<file path="src/rtl/send_scheduler.sv">
// send_scheduler: round-robin packet-start scheduler driving per-port send_module generators
module send_scheduler #(
    parameter int          PORT_NUB_TOTAL = 16,
    parameter int          WIDTH_SEL      = $clog2(PORT_NUB_TOTAL),
    parameter int          WIDTH_PRIORITY = 3,
    parameter int          WIDTH_LENGTH   = 10,
    parameter int          LEN_MIN        = 16,
    parameter int          LEN_RAND_BITS  = 5,
    parameter logic [15:0] SEED           = 16'hACE1
) (
    input  logic                                     clk,
    input  logic                                     rst_n,
    input  logic                                     go_i,
    input  logic                                     abort_i,
    input  logic [15:0]                              cfg_pkt_total_i,
    input  logic [WIDTH_PRIORITY-1:0]                cfg_priority_i,
    input  logic                                     full_i,
    input  logic                                     alm_ost_full_i,
    input  logic [PORT_NUB_TOTAL-1:0]                send_ready_i,
    input  logic [PORT_NUB_TOTAL-1:0]                send_done_i,
    output logic [PORT_NUB_TOTAL-1:0]                send_start_o,
    output logic [PORT_NUB_TOTAL*WIDTH_SEL-1:0]      send_dest_o,
    output logic [PORT_NUB_TOTAL*WIDTH_PRIORITY-1:0] send_priority_o,
    output logic [PORT_NUB_TOTAL*WIDTH_LENGTH-1:0]   send_length_o,
    output logic [15:0]                              issued_cnt_o,
    output logic [15:0]                              outstanding_o,
    output logic                                     busy_o,
    output logic                                     finished_o
);
    localparam int          N        = PORT_NUB_TOTAL;
    localparam logic [15:0] SEED_EFF = (SEED == 16'd0) ? 16'hACE1 : SEED;

    typedef enum logic [1:0] {IDLE, RUN, DRAIN, DONE} state_e;

    state_e                            state_q, state_d;
    logic [15:0]                       total_q, issued_q, issued_d, outstanding_q, outstanding_d, lfsr_q;
    logic [WIDTH_PRIORITY-1:0]         prio_q;
    logic [N-1:0]                      pending_q, pending_d, start_q, elig, gnt_onehot;
    logic [WIDTH_SEL-1:0]              rr_q, gnt_idx, scan_idx, rnd_dest, new_dest;
    logic [WIDTH_LENGTH-1:0]           new_len;
    logic [N*WIDTH_SEL-1:0]            dest_q;
    logic [N*WIDTH_PRIORITY-1:0]       prio_field_q;
    logic [N*WIDTH_LENGTH-1:0]         len_q;
    logic                              gnt_found, grant, start_go;

    // first eligible port at or after rr_q, wrapping; grant only when RUN is unthrottled and quota remains
    always_comb begin
        elig      = send_ready_i & ~pending_q;
        gnt_found = 1'b0;
        gnt_idx   = rr_q;
        scan_idx  = rr_q;
        for (int k = 0; k < N; k++) begin
            scan_idx = rr_q + WIDTH_SEL'(k);
            if (!gnt_found && elig[scan_idx]) begin
                gnt_found = 1'b1;
                gnt_idx   = scan_idx;
            end
        end
        grant      = (state_q == RUN) && !abort_i && !full_i && !alm_ost_full_i && (issued_q < total_q) && gnt_found;
        gnt_onehot = grant ? (N'(1) << gnt_idx) : '0;
        rnd_dest   = lfsr_q[WIDTH_SEL-1:0];
        new_dest   = (rnd_dest == gnt_idx) ? gnt_idx + WIDTH_SEL'(1) : rnd_dest;
        new_len    = WIDTH_LENGTH'(LEN_MIN) + WIDTH_LENGTH'(lfsr_q[15 -: LEN_RAND_BITS]);
        start_go   = go_i && !abort_i && (state_q == IDLE || state_q == DONE);
        issued_d   = start_go ? 16'd0 : issued_q + 16'(grant);
        pending_d  = (pending_q & ~send_done_i) | gnt_onehot;
        // only dones from pending ports count, so the counter cannot underflow
        outstanding_d = outstanding_q + 16'(grant) - 16'($countones(send_done_i & pending_q));
    end

    // next-state decode; abort overrides everything including go
    always_comb begin
        state_d = state_q;
        if (abort_i) state_d = IDLE;
        else case (state_q)
            IDLE, DONE: if (go_i) state_d = (cfg_pkt_total_i == 16'd0) ? DRAIN : RUN;
            RUN:        if (issued_d >= total_q) state_d = DRAIN;
            DRAIN:      if (outstanding_q == 16'd0) state_d = DONE;
            default:    state_d = IDLE;
        endcase
    end

    // state, counters, LFSR and per-port command fields
    always_ff @(posedge clk or negedge rst_n) begin
        if (!rst_n) begin
            state_q       <= IDLE;
            total_q       <= '0;
            prio_q        <= '0;
            issued_q      <= '0;
            outstanding_q <= '0;
            pending_q     <= '0;
            start_q       <= '0;
            rr_q          <= '0;
            lfsr_q        <= SEED_EFF;
            dest_q        <= '0;
            prio_field_q  <= '0;
            len_q         <= '0;
        end else begin
            state_q       <= state_d;
            issued_q      <= issued_d;
            outstanding_q <= outstanding_d;
            pending_q     <= pending_d;
            start_q       <= gnt_onehot;
            if (start_go) begin
                total_q <= cfg_pkt_total_i;
                prio_q  <= cfg_priority_i;
            end
            if (grant) begin
                rr_q   <= gnt_idx + WIDTH_SEL'(1);
                lfsr_q <= {1'b0, lfsr_q[15:1]} ^ (lfsr_q[0] ? 16'hB400 : 16'h0000);
                dest_q[gnt_idx*WIDTH_SEL +: WIDTH_SEL]                <= new_dest;
                prio_field_q[gnt_idx*WIDTH_PRIORITY +: WIDTH_PRIORITY] <= prio_q;
                len_q[gnt_idx*WIDTH_LENGTH +: WIDTH_LENGTH]           <= new_len;
            end
        end
    end

    assign send_start_o    = start_q;
    assign send_dest_o     = dest_q;
    assign send_priority_o = prio_field_q;
    assign send_length_o   = len_q;
    assign issued_cnt_o    = issued_q;
    assign outstanding_o   = outstanding_q;
    assign busy_o          = (state_q == RUN) || (state_q == DRAIN);
    assign finished_o      = (state_q == DONE);
endmodule

</file>
<file path="config.mk">
export PLATFORM = asap7
export DESIGN_NAME = send_scheduler
export DESIGN_NICKNAME = d
export VERILOG_FILES = /design/src/rtl/send_scheduler.sv
export SDC_FILE = /design/constraint.sdc
export NUM_CORES = 1
export LEC_CHECK = 0
export ABC_AREA = 1
export BUFFER_PORTS_ARGS = -buffer_cell BUFx4_ASAP7_75t_R
export CAP_MARGIN = 5
export CORE_MARGIN = 1.5
export CORE_UTILIZATION = 30
export CORNER = BC
export DETAILED_ROUTE_END_ITERATION = 6
export PLACE_DENSITY = 0.52
export RECOVER_POWER = 100
export SYNTH_ARGS = -nofsm -noshare
export SYNTH_HDL_FRONTEND = slang
export SYNTH_SLANG_ARGS = --single-unit
</file>
<file path="constraint.sdc">
# times in ps, capacitances in fF
create_clock -name clk -period 1660 [get_ports clk]
set_input_delay 166 -clock clk [delete_from_list [all_inputs] [get_ports clk]]
set_output_delay 166 -clock clk [all_outputs]
set_load 1 [all_outputs]
</file>
# [Word-level counts from Yosys, hierarchy flattened]
# Cells that the tools add are included.
# W data, S select, Z words.
[totals] ff_bits=377 output_inout_bits=322 in_bits=57 wordCells=214
[op_classes] bitwise_logic=7 addsub=38 eq_ne=7 n_mul=2 n_reduce_logical=47 n_shift=7 mux=76 order_cmp=18
[op_table] operator="$bwmux W160" count=1
[op_table] operator="$shift A10 B34 Y160 const A" count=1
[op_table] operator="$shiftx A10 B34 Y160" count=1
[op_table] operator="$lt A4 B5 Y1 const B" count=16
[op_table] operator="$neg A6 Y34" count=2
[op_table] operator="$bmux W1 S4" count=16
[op_table] operator="$bwmux W64" count=1
[op_table] operator="$mux W4" count=16
[op_table] operator="$shift A4 B34 Y64 const A" count=1
[op_table] operator="$shiftx A4 B34 Y64" count=1
[op_table] operator="$and A16 B16 Y16" count=3
[op_table] operator="$bwmux W48" count=1
[op_table] operator="$mux W16" count=3
[op_table] operator="$shift A3 B34 Y48 const A" count=1
[op_table] operator="$shiftx A3 B34 Y48" count=1
[op_table] operator="$neg A8 Y34" count=1
[op_table] operator="$add A16 B1 Y16" count=2
[op_table] operator="$add A4 B4 Y4 const B" count=8
[op_table] operator="$logic_not A16 Y1" count=2
[op_table] operator="$mux W1" count=32
[op_table] operator="$not A16 Y16" count=2
[op_table] operator="$logic_and A1 B1 Y1" count=22
[op_table] operator="$logic_not A1 Y1" count=18
[op_table] operator="$add A1 B1 Y2" count=8
[op_table] operator="26 further kinds" count=42

# [Logic depth before layout (Yosys ltp)]
# Gate-level depths: netlist (run 1).
[depth] ltp_word=57 ltp_mapped=42 mapped_depth_nobuf=38

# [Worst setup path after synthesis (run 1)]
# Ideal clock, no wire load.
[synth_path] kind="input-to-reg" from="input send_ready_i[1]" to="register outstanding_q[14], in the netlist outstanding_o[14]" t_arrival_ps=832.7 required_time_ps=1645.3 path_slack_ps=812.6 cell_stages=37 path_cell_list="AOI21x1 > OAI21x1 > AOI21x1 > OAI21x1 > NAND2x1 > NAND3x1 > NOR3x2 > NAND3x2 > NOR3x1 > NAND3x1 > NOR3x1 > NAND3x1 > OAI21x1 > BUFx3 > BUFx2 > FAx1 > INVx1 > FAx1 > FAx1 > INVx1 > FAx1 > XOR2x2 > AND2x2 > FAx1 > INVx1 > AOI21x1 > OA21x2 > INVx1 > NAND2x1 > AO21x1 > NAND2x1 > AO21x1 > AOI211x1 > NOR2x1 > NAND2x1 > AO32x1 > XOR2x2"
[synth_via] elab_chain_cells=52 word_cells_on_any_way=82 cone_classes="add/sub: 2; mux: 48; bitwise: 1; reduce/logical: 31"
[synth_rtl] item="start, declared" line_no="19" rtl="input logic [PORT_NUB_TOTAL-1:0] send_ready_i,"
[synth_rtl] item="$and A16 B16 Y16 *" line_no="48" rtl="elig = send_ready_i & ~pending_q;"
[synth_rtl] item="$bmux W1 S4" line_no="54" rtl="if (!gnt_found && elig[scan_idx]) begin"
[synth_rtl] item="$mux W1 (implied by the code)" line_no="54"
[synth_rtl] item="$mux W1" line_no="54"
[synth_rtl] item="$logic_not A1 Y1" line_no="54"
[synth_rtl] item="$logic_and A1 B1 Y1" line_no="54"
[synth_rtl] item="$mux W1" line_no="54"
[synth_rtl] item="$logic_not A1 Y1" line_no="54"
[synth_rtl] item="(+37 left out)"
[synth_rtl] item="$mux W1" line_no="54"
[synth_rtl] item="$logic_not A1 Y1" line_no="54"
[synth_rtl] item="$logic_and A1 B1 Y1" line_no="54"
[synth_rtl] item="$mux W1 *" line_no="54"
[synth_rtl] item="$logic_and A1 B1 Y1 *" line_no="59" rtl="grant = (state_q == RUN) && !abort_i && !full_i && !alm_ost_full_i && (issued_q < total_q) && gnt_found;"
[synth_rtl] item="$add A16 B1 Y16 *" line_no="68" rtl="outstanding_d = outstanding_q + 16'(grant) - 16'($countones(send_done_i & pending_q));"
[synth_rtl] item="$sub A16 B5 Y16 *" line_no="68"
[synth_rtl] item="net outstanding_d[14]" line_no="36" rtl="logic [15:0] total_q, issued_q, issued_d, outstanding_q, outstanding_d, lfsr_q;"
[synth_rtl] item="end signal, assigned" line_no="101" rtl="outstanding_q <= outstanding_d;"
[synth_rtl] item="end, declared" line_no="36"
# Mark *: on every way through the listed nets, which the timed path passes. The rest lies on a longest branch. The select of a mux whose other input is x is not followed.
# A chain may end at the register's enable or synchronous reset.

# [Worst setup path after layout (run 1)]
[layout_path] from="register rr_q[1]" to="register outstanding_q[14], in the netlist outstanding_o[14]"
[layout_via] elab_chain_cells=51 word_cells_on_any_way=96 cone_classes="add/sub: 17; mux: 48; reduce/logical: 31"
[layout_rtl] item="start, declared" line_no="39" rtl="logic [WIDTH_SEL-1:0] rr_q, gnt_idx, scan_idx, rnd_dest, new_dest;"
[layout_rtl] item="start signal, assigned" line_no="109" rtl="rr_q <= gnt_idx + WIDTH_SEL'(1);"
[layout_rtl] item="branches (longest 47 deep; another with $add A4 B1 Y4)"
[layout_rtl] item="$mux W1 *" line_no="54"
[layout_rtl] item="$logic_and A1 B1 Y1 *" line_no="59"
[layout_rtl] item="$add A16 B1 Y16 *" line_no="68"
[layout_rtl] item="$sub A16 B5 Y16 *" line_no="68"
[layout_rtl] item="net outstanding_d[14]" line_no="36"
# Mark *: on every way through the listed nets, which the timed path passes. The select of a mux whose other input is x is not followed.

==> impl_metrics.py, run 1 <==
metrics = {
    "min_path": {
        "min_path_type": "reg -> reg",
    },
    "cells_and_area": {
        "utilization": 0.359,
        "final_nets": 2817,
        "drive_above_1_share": 0.199,
        "antenna_cells": 0,
        "fin_area_sq_um": 336,
        "num-fill-cells": 4607,
        "area_delta_synth_final_pct": 18.4,
    },
    "setup_path": {
        "cp-start-kind": "register",
        "cp_data_arrival_time_ps": 957,
        "critPathRequiredTime_ps": 1716,
        "crit_fanout": 17,
        "cp-end-kind": "register",
        "crit_buf_inv": 6,
        "crit_top_cell": "INVx1",
        "cpLargestDelayFamily": "simple AND/OR/NAND/NOR gates",
        "slowest_delay_ps": 106,
        "crit_type": "reg -> reg",
        "critPathSlowestCell": "DFFASRHQNx1",
    },
    "outcome": {
        "violations": "max-capacitance violations, max-slew violations",
        "status": "finished with violations",
    },
    "global_route": {
        "grt_max_degree": 102,
        "grt_pass1_vias": 18900,
        "grt_pass1_wl_um": 12000,
        "gr-total-overflow": 0,
        "grt_use_total": 0.0845,
    },
    "cts": {
        "cts_max_path_buffers": 3,
        "insertion_delay_ps": 74,
        "cts_buffers": 20,
        "cts_tree": "done",
        "clk_pin_slew_ps": 14,
        "htreeDepth": 1,
        "post_cts_resized": 0,
        "clkSinkCount": 313,
        "cts_setup_buffers": 0,
        "hold_buffers": 0,
        "clockRootBuffer": "BUFx8",
    },
    "floorplan": {
        "core_area_sq_um": 936,
        "io_pins": 379,
        "die_h_um": 33.7,
        "die_w_um": 33.7,
        "initial_core_util": 0.303,
        "design.die.area_sq_mm": 0.00114,
        "num_rows": 113,
    },
    "sta": {
        "final.min_clock_period_ps": 901,
        "rsz0062_at_grt": "no",
        "fin_crit_sh": 0.543,
        "setup_tns_ps": 0,
        "slew_headroom": -0.478,
        "clock-skew-final_ps": 11.7,
        "slew_violations": 97,
        "worstMarginPinSlew_ps": 473,
        "setup_viol": 0,
        "fmax_ghz": 1.11,
        "hold_viol": 0,
        "timing.hold.ws_ps": 39.1,
    },
    "synth": {
        "synth-warning-count": 1,
        "synth_area_sq_um": 283,
        "synth_area_leaders": "DFFASRHQNx1 42%, NOR2x1 8.1%, AO21x1 7.2%",
        "yosys.area.top_type": "DFFASRHQNx1",
        "synthArstFlopShare": 1.00,
        "netlist_instances": 2167,
        "ys_seq_area_frac": 0.419,
        "yosysTopAreaCellShare": 0.419,
        "ys.flop_type": "DFFASRHQNx1",
        "synthTopCellsByCount": "425 x INVx1, 313 x DFFASRHQNx1, 263 x NOR2x1, 232 x AO21x1, 150 x AOI21x1",
        "synth_most_common_cell": "INVx1",
        "ys_types": 49,
        "ys_ff_latch": 313,
        "syn_area_per_cell_sq_um": 0.131,
    },
    "route": {
        "drc": 0,
        "drt-total-wl_um": 8250,
        "vias": 20700,
        "viasPerCell": 6.82,
        "drtIter0Drc": 400,
        "drtPass1Iterations": 4,
        "ant_nets": 0,
        "wl_per_cell_um": 2.71,
    },
    "power_and_ir_drop": {
        "power_mw": 2.28,
        "ir_drop_mv": 2.75,
        "power_leakage_nw": 182,
        "powerDensity_mw_per_mm2": 6800,
    },
    "place": {
        "dpl-instance-area_sq_um": 329,
        "io_buffers": 314,
        "dp.final_hpwl_um": 6490,
        "gp_congestion": 0.594,
    },
    "run": {
        "cap_violations": 1,
    },
}
## worst reg2reg max path: cells and delay by family (launching register included)
| family | cells | stage delay [ps] |
|---|---|---|
| AO/OA/AOI/OAI | 10 | 189 |
| XOR/XNOR | 2 | 60 |
| adder cells (fa/ha/maj) | 5 | 151 |
| buffers and inverters | 6 | 181 |
| flip-flops | 1 | 106 |
| AND/OR/NAND/NOR | 13 | 203 |
## cell families (layout without fill, tap and decap cells)
kind of cell,Yosys count,after routing,share of synthesized area
AO/OA/AOI/OAI,591,591,0.221
XOR/XNOR,59,59,0.0335
adder cells (fa/ha/maj),18,18,0.0122
buffers and inverters,585,802,0.113
flip-flops,313,313,0.419
other,2,377,0.000309
AND/OR/NAND/NOR,599,599,0.202
## through the flow
stage / std cells / setup slack (ps)
final: 3042 / 759
after detailed placement: 3005 / 834
after global placement: 3005 / 843
after floorplan: 2542 / 813
after global routing: 3042 / 731
after CTS: 3041 / 853
## cell usage in the layout (no fill, tap or decap), types with 4 or more instances in the layout
| cell | synthesis | routed |
|---|---|---|
| AOI21x1 | 150 | 150 |
| INVx3 | 4 | 7 |
| AO22x1 | 13 | 13 |
| NAND2x2 | 9 | 5 |
| OR4x1 | 13 | 13 |
| BUFx16f | 0 | 18 |
| XNOR2x2 | 7 | 7 |
| DFFASRHQNx1 | 313 | 313 |
| OR5x1 | 4 | 4 |
| INVx1 | 425 | 435 |
| AOI22x1 | 6 | 6 |
| FAx1 | 15 | 15 |
| OAI21x1 | 137 | 137 |
| OA21x2 | 32 | 32 |
| OAI22x1 | 5 | 5 |
| AO32x1 | 7 | 7 |
| AO221x1 | 4 | 4 |
| NAND3x1 | 18 | 19 |
| AO21x1 | 232 | 232 |
| TIELOx1 | 1 | 64 |
| TIEHIx1 | 1 | 313 |
| NOR2x2 | 14 | 5 |
| BUFx2 | 110 | 10 |
| NAND2x1 | 106 | 110 |
| NOR3x1 | 10 | 10 |
| AND5x1 | 12 | 12 |
| NOR2x1 | 263 | 272 |
| AND3x1 | 67 | 67 |
| AND2x2 | 68 | 69 |
| XOR2x2 | 50 | 50 |
| BUFx4 | 0 | 313 |
| BUFx8 | 0 | 5 |
## final timing paths
| check | start | end | slack (ps) | cells after the start |
|---|---|---|---|---|
| worst min register to register | send_length_o[4]$_DFFE_PN0P_ | send_length_o[4]$_DFFE_PN0P_ | 39 | 1 |
| max in group asynchronous | rst_n | lfsr_q[11]$_DFFE_PN1P_ | 1197 | 3 |
| min in group asynchronous | rst_n | send_dest_o[7]$_DFFE_PN0P_ | 112 | 1 |
| worst max register to register | rr_q[1]$_DFFE_PN0P_ | outstanding_o[14]$_DFF_PN0_ | 759 | 36 |
| worst min-delay path | send_length_o[4]$_DFFE_PN0P_ | send_length_o[4]$_DFFE_PN0P_ | 39 | 1 |
| worst max-delay path | rr_q[1]$_DFFE_PN0P_ | outstanding_o[14]$_DFF_PN0_ | 759 | 36 |
## registers in the layout, indices dropped and copies added (netlist names)
signal / count
issued_cnt_o: 16
lfsr_q: 16
outstanding_o: 16
pending_q: 16
prio_q: 3
rr_q: 4
send_dest_o: 64
send_length_o: 96
send_priority_o: 48
send_start_o: 16
state_q: 2
total_q: 16
## final cells by class
cell class                 instances  area, sq um  share of cell area
multi-input combinational       1267          132               0.392
inverter                         443         19.7              0.0586
tap                              283         8.25              0.0246
clock inverter                    11         1.41             0.00422
timing repair buffer             323         32.7              0.0975
tie                              377         16.5              0.0491
clock buffer                      25         6.79              0.0203
sequential                       313          119               0.354
## report_power, final
part | internal, mW | switching [mW]
Clock | 0.119 | 0.113
Sequential | 0.382 | 0.0811
Combinational | 0.605 | 0.983
Total | 1.11 | 1.18
## layer usage
| metal | track usage | vias to the layer above | wire [um] |
|---|---|---|---|
| M7 | 0 | - | 0 |
| M6 | 0 | 0 | 0 |
| M5 | 0.0206 | 0 | 343 |
| M4 | 0.0188 | 310 | 607 |
| M3 | 0.177 | 1218 | 4100 |
| M2 | 0.194 | 11700 | 3200 |
| M1 | - | 7498 | - |
No activity file was read; power rests on OpenSTA's default activity.
==> run 2: changes to the inputs <==
==> constraint.sdc (replaced) <==
# times in ps, capacitances in fF
create_clock -name clk -period 850 [get_ports clk]
set_input_delay 85 -clock clk [delete_from_list [all_inputs] [get_ports clk]]
set_output_delay 85 -clock clk [all_outputs]
set_load 1 [all_outputs]
==> run 2 against run 1 <==
The run still ends with max-capacitance violations, max-slew violations unresolved. Hold slack lost 16 ps. Fmax up 14%. Core utilization increased by 0.053 points. Cell count about the same. Clock skew shrank 3.5 ps. Combinational power rose by 96%. Power increased by 96%. Sequential power is 94% higher. Worst setup slack lost 700 ps. Clock power is 98% higher. Clock-buffer cell count up 1. Routed wire length grew 0.42%.
==> impl_metrics.py, run 2 (same netlist as run 1, synthesis figures left out) <==
metrics = {
    "min_path": {
        "hold_depth": 2,
        "worstHoldEndpoint": "pending_q[9]$_DFF_PN0_",
        "min_path_type": "in -> reg",
        "min_from": "send_done_i[9]",
    },
    "sta": {
        "rsz0062_at_grt": "no",
        "final.min_clock_period_ps": 792,
        "setup_tns_ps": 0,
        "setup_viol": 0,
        "slew_violations": 100,
        "fmax_ghz": 1.26,
        "slew_headroom": -0.121,
        "hold_viol": 0,
        "clock-skew-final_ps": 8.27,
        "fin_crit_sh": 0.932,
        "worstMarginPinSlew_ps": 359,
    },
    "floorplan": {
        "die_h_um": 33.7,
        "die_w_um": 33.7,
        "num_rows": 113,
        "io_pins": 379,
        "design.die.area_sq_mm": 0.00114,
        "core_area_sq_um": 936,
        "initial_core_util": 0.303,
    },
    "cts": {
        "clockRootBuffer": "BUFx8",
        "post_cts_resized": 0,
        "hold_buffers": 0,
        "cts_max_path_buffers": 3,
        "insertion_delay_ps": 71,
        "cts_buffers": 20,
        "htreeDepth": 1,
        "clkSinkCount": 313,
        "clk_pin_slew_ps": 16,
        "cts_tree": "done",
        "cts_setup_buffers": 0,
    },
    "global_route": {
        "grt_pass1_wl_um": 12100,
        "grt_pass1_vias": 19100,
        "grt_use_total": 0.0849,
        "grt_max_degree": 100,
        "gr-total-overflow": 0,
    },
    "cells_and_area": {
        "final_nets": 2820,
        "drive_above_1_share": 0.201,
        "area_delta_synth_final_pct": 18.6,
        "layout_common_cells": "434 x INVx1, 313 x BUFx4, 313 x DFFASRHQNx1, 313 x TIEHIx1, 270 x NOR2x1",
        "fin_cells": 3045,
        "mostFrequentLayoutCell": "INVx1",
        "antenna_cells": 0,
        "largest_reg_flops": 96,
    },
    "route": {
        "drc": 0,
        "m3RoutedLength_um": 4100,
        "drtIter0Drc": 422,
        "viasPerCell": 6.88,
        "vias": 21000,
        "ant_nets": 0,
        "m4WireLength_um": 655,
        "m2Wirelength_um": 3140,
        "drt-total-wl_um": 8280,
        "wl_per_cell_um": 2.72,
        "drtPass1Iterations": 5,
    },
    "setup_path": {
        "reg2reg_slack_ps": 58,
        "slowest_delay_ps": 56,
        "crit_type": "reg -> reg",
        "cp-start-kind": "register",
        "cp-end-kind": "register",
        "crit_fanout": 13,
        "r2r_start": "rr_q[1]$_DFFE_PN0P_",
        "cp_data_arrival_time_ps": 847,
        "reg2reg_to": "outstanding_o[14]$_DFF_PN0_",
        "critPathSlowestCell": "DFFASRHQNx1",
        "rr_worst_depth": 37,
        "critPathRequiredTime_ps": 905,
    },
    "run": {
        "cap_violations": 1,
    },
    "place": {
        "gp_congestion": 0.581,
        "dp.cells": 3009,
        "io_buffers": 314,
        "dp.final_hpwl_um": 6470,
    },
    "power_and_ir_drop": {
        "ir_drop_mv": 4.68,
        "powerDensity_mw_per_mm2": 13300,
        "power_leakage_nw": 182,
    },
    "outcome": {
        "status": "finished with violations",
        "violations": "max-capacitance violations, max-slew violations",
    },
}
## run 2: worst max path at each step
stage	startpoint	to	slack, ps	cells after the start
final	rr_q[1]$_DFFE_PN0P_	outstanding_o[14]$_DFF_PN0_	58	37
after global routing	rr_q[1]$_DFFE_PN0P_	outstanding_o[14]$_DFF_PN0_	18	37
after CTS	rr_q[1]$_DFFE_PN0P_	outstanding_o[14]$_DFF_PN0_	75	37
after detailed placement	rr_q[1]$_DFFE_PN0P_	outstanding_o[14]$_DFF_PN0_	82	37
after global placement	rr_q[1]$_DFFE_PN0P_	outstanding_o[14]$_DFF_PN0_	91	37
after floorplan	rr_q[0]$_DFFE_PN0P_	outstanding_o[14]$_DFF_PN0_	83	40
## run 2: critical path, delay by kind of cell (launching register included)
| family | cells | cell delay, ps |
|---|---|---|
| AO/OA/AOI/OAI | 8 | 128 |
| XOR/XNOR | 3 | 90 |
| adder cells (fa/ha/maj) | 5 | 145 |
| buffers and inverters | 7 | 133 |
| flip-flops | 1 | 56 |
| AND/OR/NAND/NOR | 14 | 207 |
## run 2: stage by stage
| stage | setup slack (ps) | hold slack, ps | power (mW) | area [sq um] | util |
|---|---|---|---|---|---|
| global route | 17.6 | 16.5 | 4.65 | 336 | 0.359 |
| detailed placement | 81.6 | 38.7 | 4.07 | 329 | 0.352 |
| floorplan | 82.9 | 37.0 | 3.47 | 300 | - |
| global placement | 91.1 | 38.4 | 4.05 | 329 | 0.352 |
| finish | 58.2 | 22.8 | 4.48 | 336 | 0.359 |
| CTS | 75.2 | 8.24 | 4.53 | 337 | 0.360 |
## run 2: power by group
part           internal (mW)  switching (mW)
Clock                  0.240           0.220
Sequential             0.745           0.153
Combinational           1.18            1.94
## run 2: metal layers
metal,track usage,part of all wire
M6,0,0
M4,0.0208,0.079
M5,0.0224,0.046
M2,0.194,0.38
M3,0.176,0.49
M7,0,0
## run 2: area by class of cell
class / count / area (sq um)
repair buffers: 326 / 32.9
clock inverters: 10 / 1.18
tie cells: 377 / 16.5
well taps: 283 / 8.25
multi-input cells: 1267 / 132
fillers: 4675 / 600
clock buffers: 26 / 7.03
inverters: 443 / 19.7
flip-flops and latches: 313 / 119
==> run 3: changes to the inputs <==
--- a/config.mk
+++ b/config.mk
@@ -7,13 +7,12 @@
 export LEC_CHECK = 0
 export ABC_AREA = 1
 export BUFFER_PORTS_ARGS = -buffer_cell BUFx4_ASAP7_75t_R
-export CAP_MARGIN = 5
+export CAP_MARGIN = 20
 export CORE_MARGIN = 1.5
 export CORE_UTILIZATION = 30
 export CORNER = BC
 export DETAILED_ROUTE_END_ITERATION = 6
 export PLACE_DENSITY = 0.52
-export RECOVER_POWER = 100
 export SYNTH_ARGS = -nofsm -noshare
 export SYNTH_HDL_FRONTEND = slang
 export SYNTH_SLANG_ARGS = --single-unit
==> run 3 against run 2 <==
Register-to-register slack better by 15 ps. Worst setup slack better by 15 ps. Routed wire length is 0.21% lower. Hold slack worse by 11 ps. First-iteration DRC count is 2.4% higher. Sequential cell count stayed put. Die area stayed put. Fmax is 2.0% higher. Critical path depth stayed put. The flow now finishes without violations.
==> impl_metrics.py, run 3 (same netlist as run 1, synthesis figures left out) <==
metrics = {
    "cts": {
        "clkSinkCount": 313,
        "clk_pin_slew_ps": 15,
        "hold_buffers": 0,
        "htreeDepth": 1,
        "cts_max_path_buffers": 3,
        "post_cts_resized": 0,
        "clockRootBuffer": "BUFx8",
        "cts_tree": "done",
        "cts_setup_buffers": 0,
        "insertion_delay_ps": 72,
        "cts_buffers": 20,
    },
    "sta": {
        "final.min_clock_period_ps": 776,
        "slew_headroom": 0.399,
        "setup_viol": 0,
        "setup_tns_ps": 0,
        "worstMarginPinSlew_ps": 192,
        "slew_violations": 0,
        "hold_viol": 0,
        "fin_crit_sh": 0.913,
        "fmax_ghz": 1.29,
        "clock-skew-final_ps": 8.57,
        "rsz0062_at_grt": "no",
    },
    "global_route": {
        "grt_max_degree": 100,
        "grt_use_total": 0.0849,
        "grt_pass1_vias": 19100,
        "grt_pass1_wl_um": 12100,
        "gr-total-overflow": 0,
    },
    "min_path": {
        "min_path_type": "in -> async",
    },
    "floorplan": {
        "design.die.area_sq_mm": 0.00114,
        "io_pins": 379,
        "die_w_um": 33.7,
        "num_rows": 113,
        "initial_core_util": 0.303,
        "die_h_um": 33.7,
        "core_area_sq_um": 936,
    },
    "setup_path": {
        "crit_type": "reg -> reg",
        "cp-end-kind": "register",
        "cp_data_arrival_time_ps": 831,
        "critPathSlowestCell": "DFFASRHQNx1",
        "cp-start-kind": "register",
        "critPathRequiredTime_ps": 905,
        "slowest_delay_ps": 57,
        "crit_fanout": 13,
    },
    "outcome": {
        "status": "finished clean",
    },
    "route": {
        "vias": 20900,
        "wl_per_cell_um": 2.71,
        "drtIter0Drc": 432,
        "ant_nets": 0,
        "viasPerCell": 6.88,
        "drtPass1Iterations": 4,
        "drc": 0,
        "drt-total-wl_um": 8270,
    },
    "cells_and_area": {
        "largest_reg_flops": 96,
        "final_nets": 2820,
        "antenna_cells": 0,
        "drive_above_1_share": 0.209,
        "mostFrequentLayoutCell": "INVx1",
        "area_delta_synth_final_pct": 19.0,
        "layout_common_cells": "425 x INVx1, 313 x BUFx4, 313 x DFFASRHQNx1, 313 x TIEHIx1, 263 x NOR2x1",
    },
    "place": {
        "io_buffers": 314,
        "gp_congestion": 0.581,
        "dp.final_hpwl_um": 6470,
    },
    "run": {
        "cap_violations": 0,
    },
}
## run 3: changes by cell type in the layout (fill, tap and decap cells not counted), moves of 7 or more
| cell | before | now |
|---|---|---|
| INVx2 | 2 | 11 |
| BUFx3 | 3 | 11 |
| NOR2x1 | 270 | 263 |
| BUFx2 | 12 | 2 |
| NOR2x2 | 7 | 14 |
| INVx1 | 434 | 425 |
## run 3: metrics by stage
| step | cells | setup slack [ps] | cell area (sq um) | hold slack, ps | utilization |
|---|---|---|---|---|---|
| global placement | 3009 | 91.1 | 329 | 38.4 | 0.352 |
| floorplan | 2542 | 82.9 | 300 | 37.0 | - |
| finish | 3045 | 73.6 | 337 | 11.7 | 0.360 |
| detailed placement | 3009 | 81.6 | 329 | 38.7 | 0.352 |
| CTS | 3045 | 75.2 | 337 | 8.24 | 0.360 |
| global route | 3045 | 32.6 | 337 | 8.36 | 0.360 |
## run 3: per-layer routing
metal | vias up | track usage | routed length (um)
M3 | 1255 | 0.176 | 4070
M4 | 323 | 0.0208 | 665
M5 | 0 | 0.0224 | 385
M1 | 7501 | - | -
M6 | 0 | 0 | 0
M7 | - | 0 | 0
M2 | 11900 | 0.194 | 3150
## run 3: final timing paths
path	start	end	slack, ps	cells after the start
worst min register to register	send_length_o[4]$_DFFE_PN0P_	send_length_o[4]$_DFFE_PN0P_	39	1
worst max register to register	rr_q[1]$_DFFE_PN0P_	outstanding_o[14]$_DFF_PN0_	74	37
max in group asynchronous	rst_n	lfsr_q[0]$_DFFE_PN1P_	686	2
worst min-delay path	rst_n	send_start_o[3]$_DFF_PN0_	12	1
worst max-delay path	rr_q[1]$_DFFE_PN0P_	outstanding_o[14]$_DFF_PN0_	74	37
min in group clk	send_done_i[9]	pending_q[9]$_DFF_PN0_	22	2
## run 3: layout make-up
class | instances | area [sq um]
fillers | 4662 | 599
multi-input cells | 1267 | 133
flip-flops and latches | 313 | 119
repair buffers | 326 | 33.2
inverters | 443 | 19.9
tie cells | 377 | 16.5
well taps | 283 | 8.25
clock buffers | 26 | 7.03
clock inverters | 10 | 1.18
## run 3: critical path, delay by kind of cell (launching register included)
| kind | cells | cell delay, ps |
|---|---|---|
| flops | 1 | 57 |
| compound gates | 8 | 128 |
| simple gates | 14 | 206 |
| xor+xnor | 3 | 89 |
| buf+inv | 7 | 120 |
| fa+ha+maj | 5 | 146 |
Power of run 3 is not shown: default switching activity piles up to over one toggle a cycle in this logic, so the estimate is an artifact.
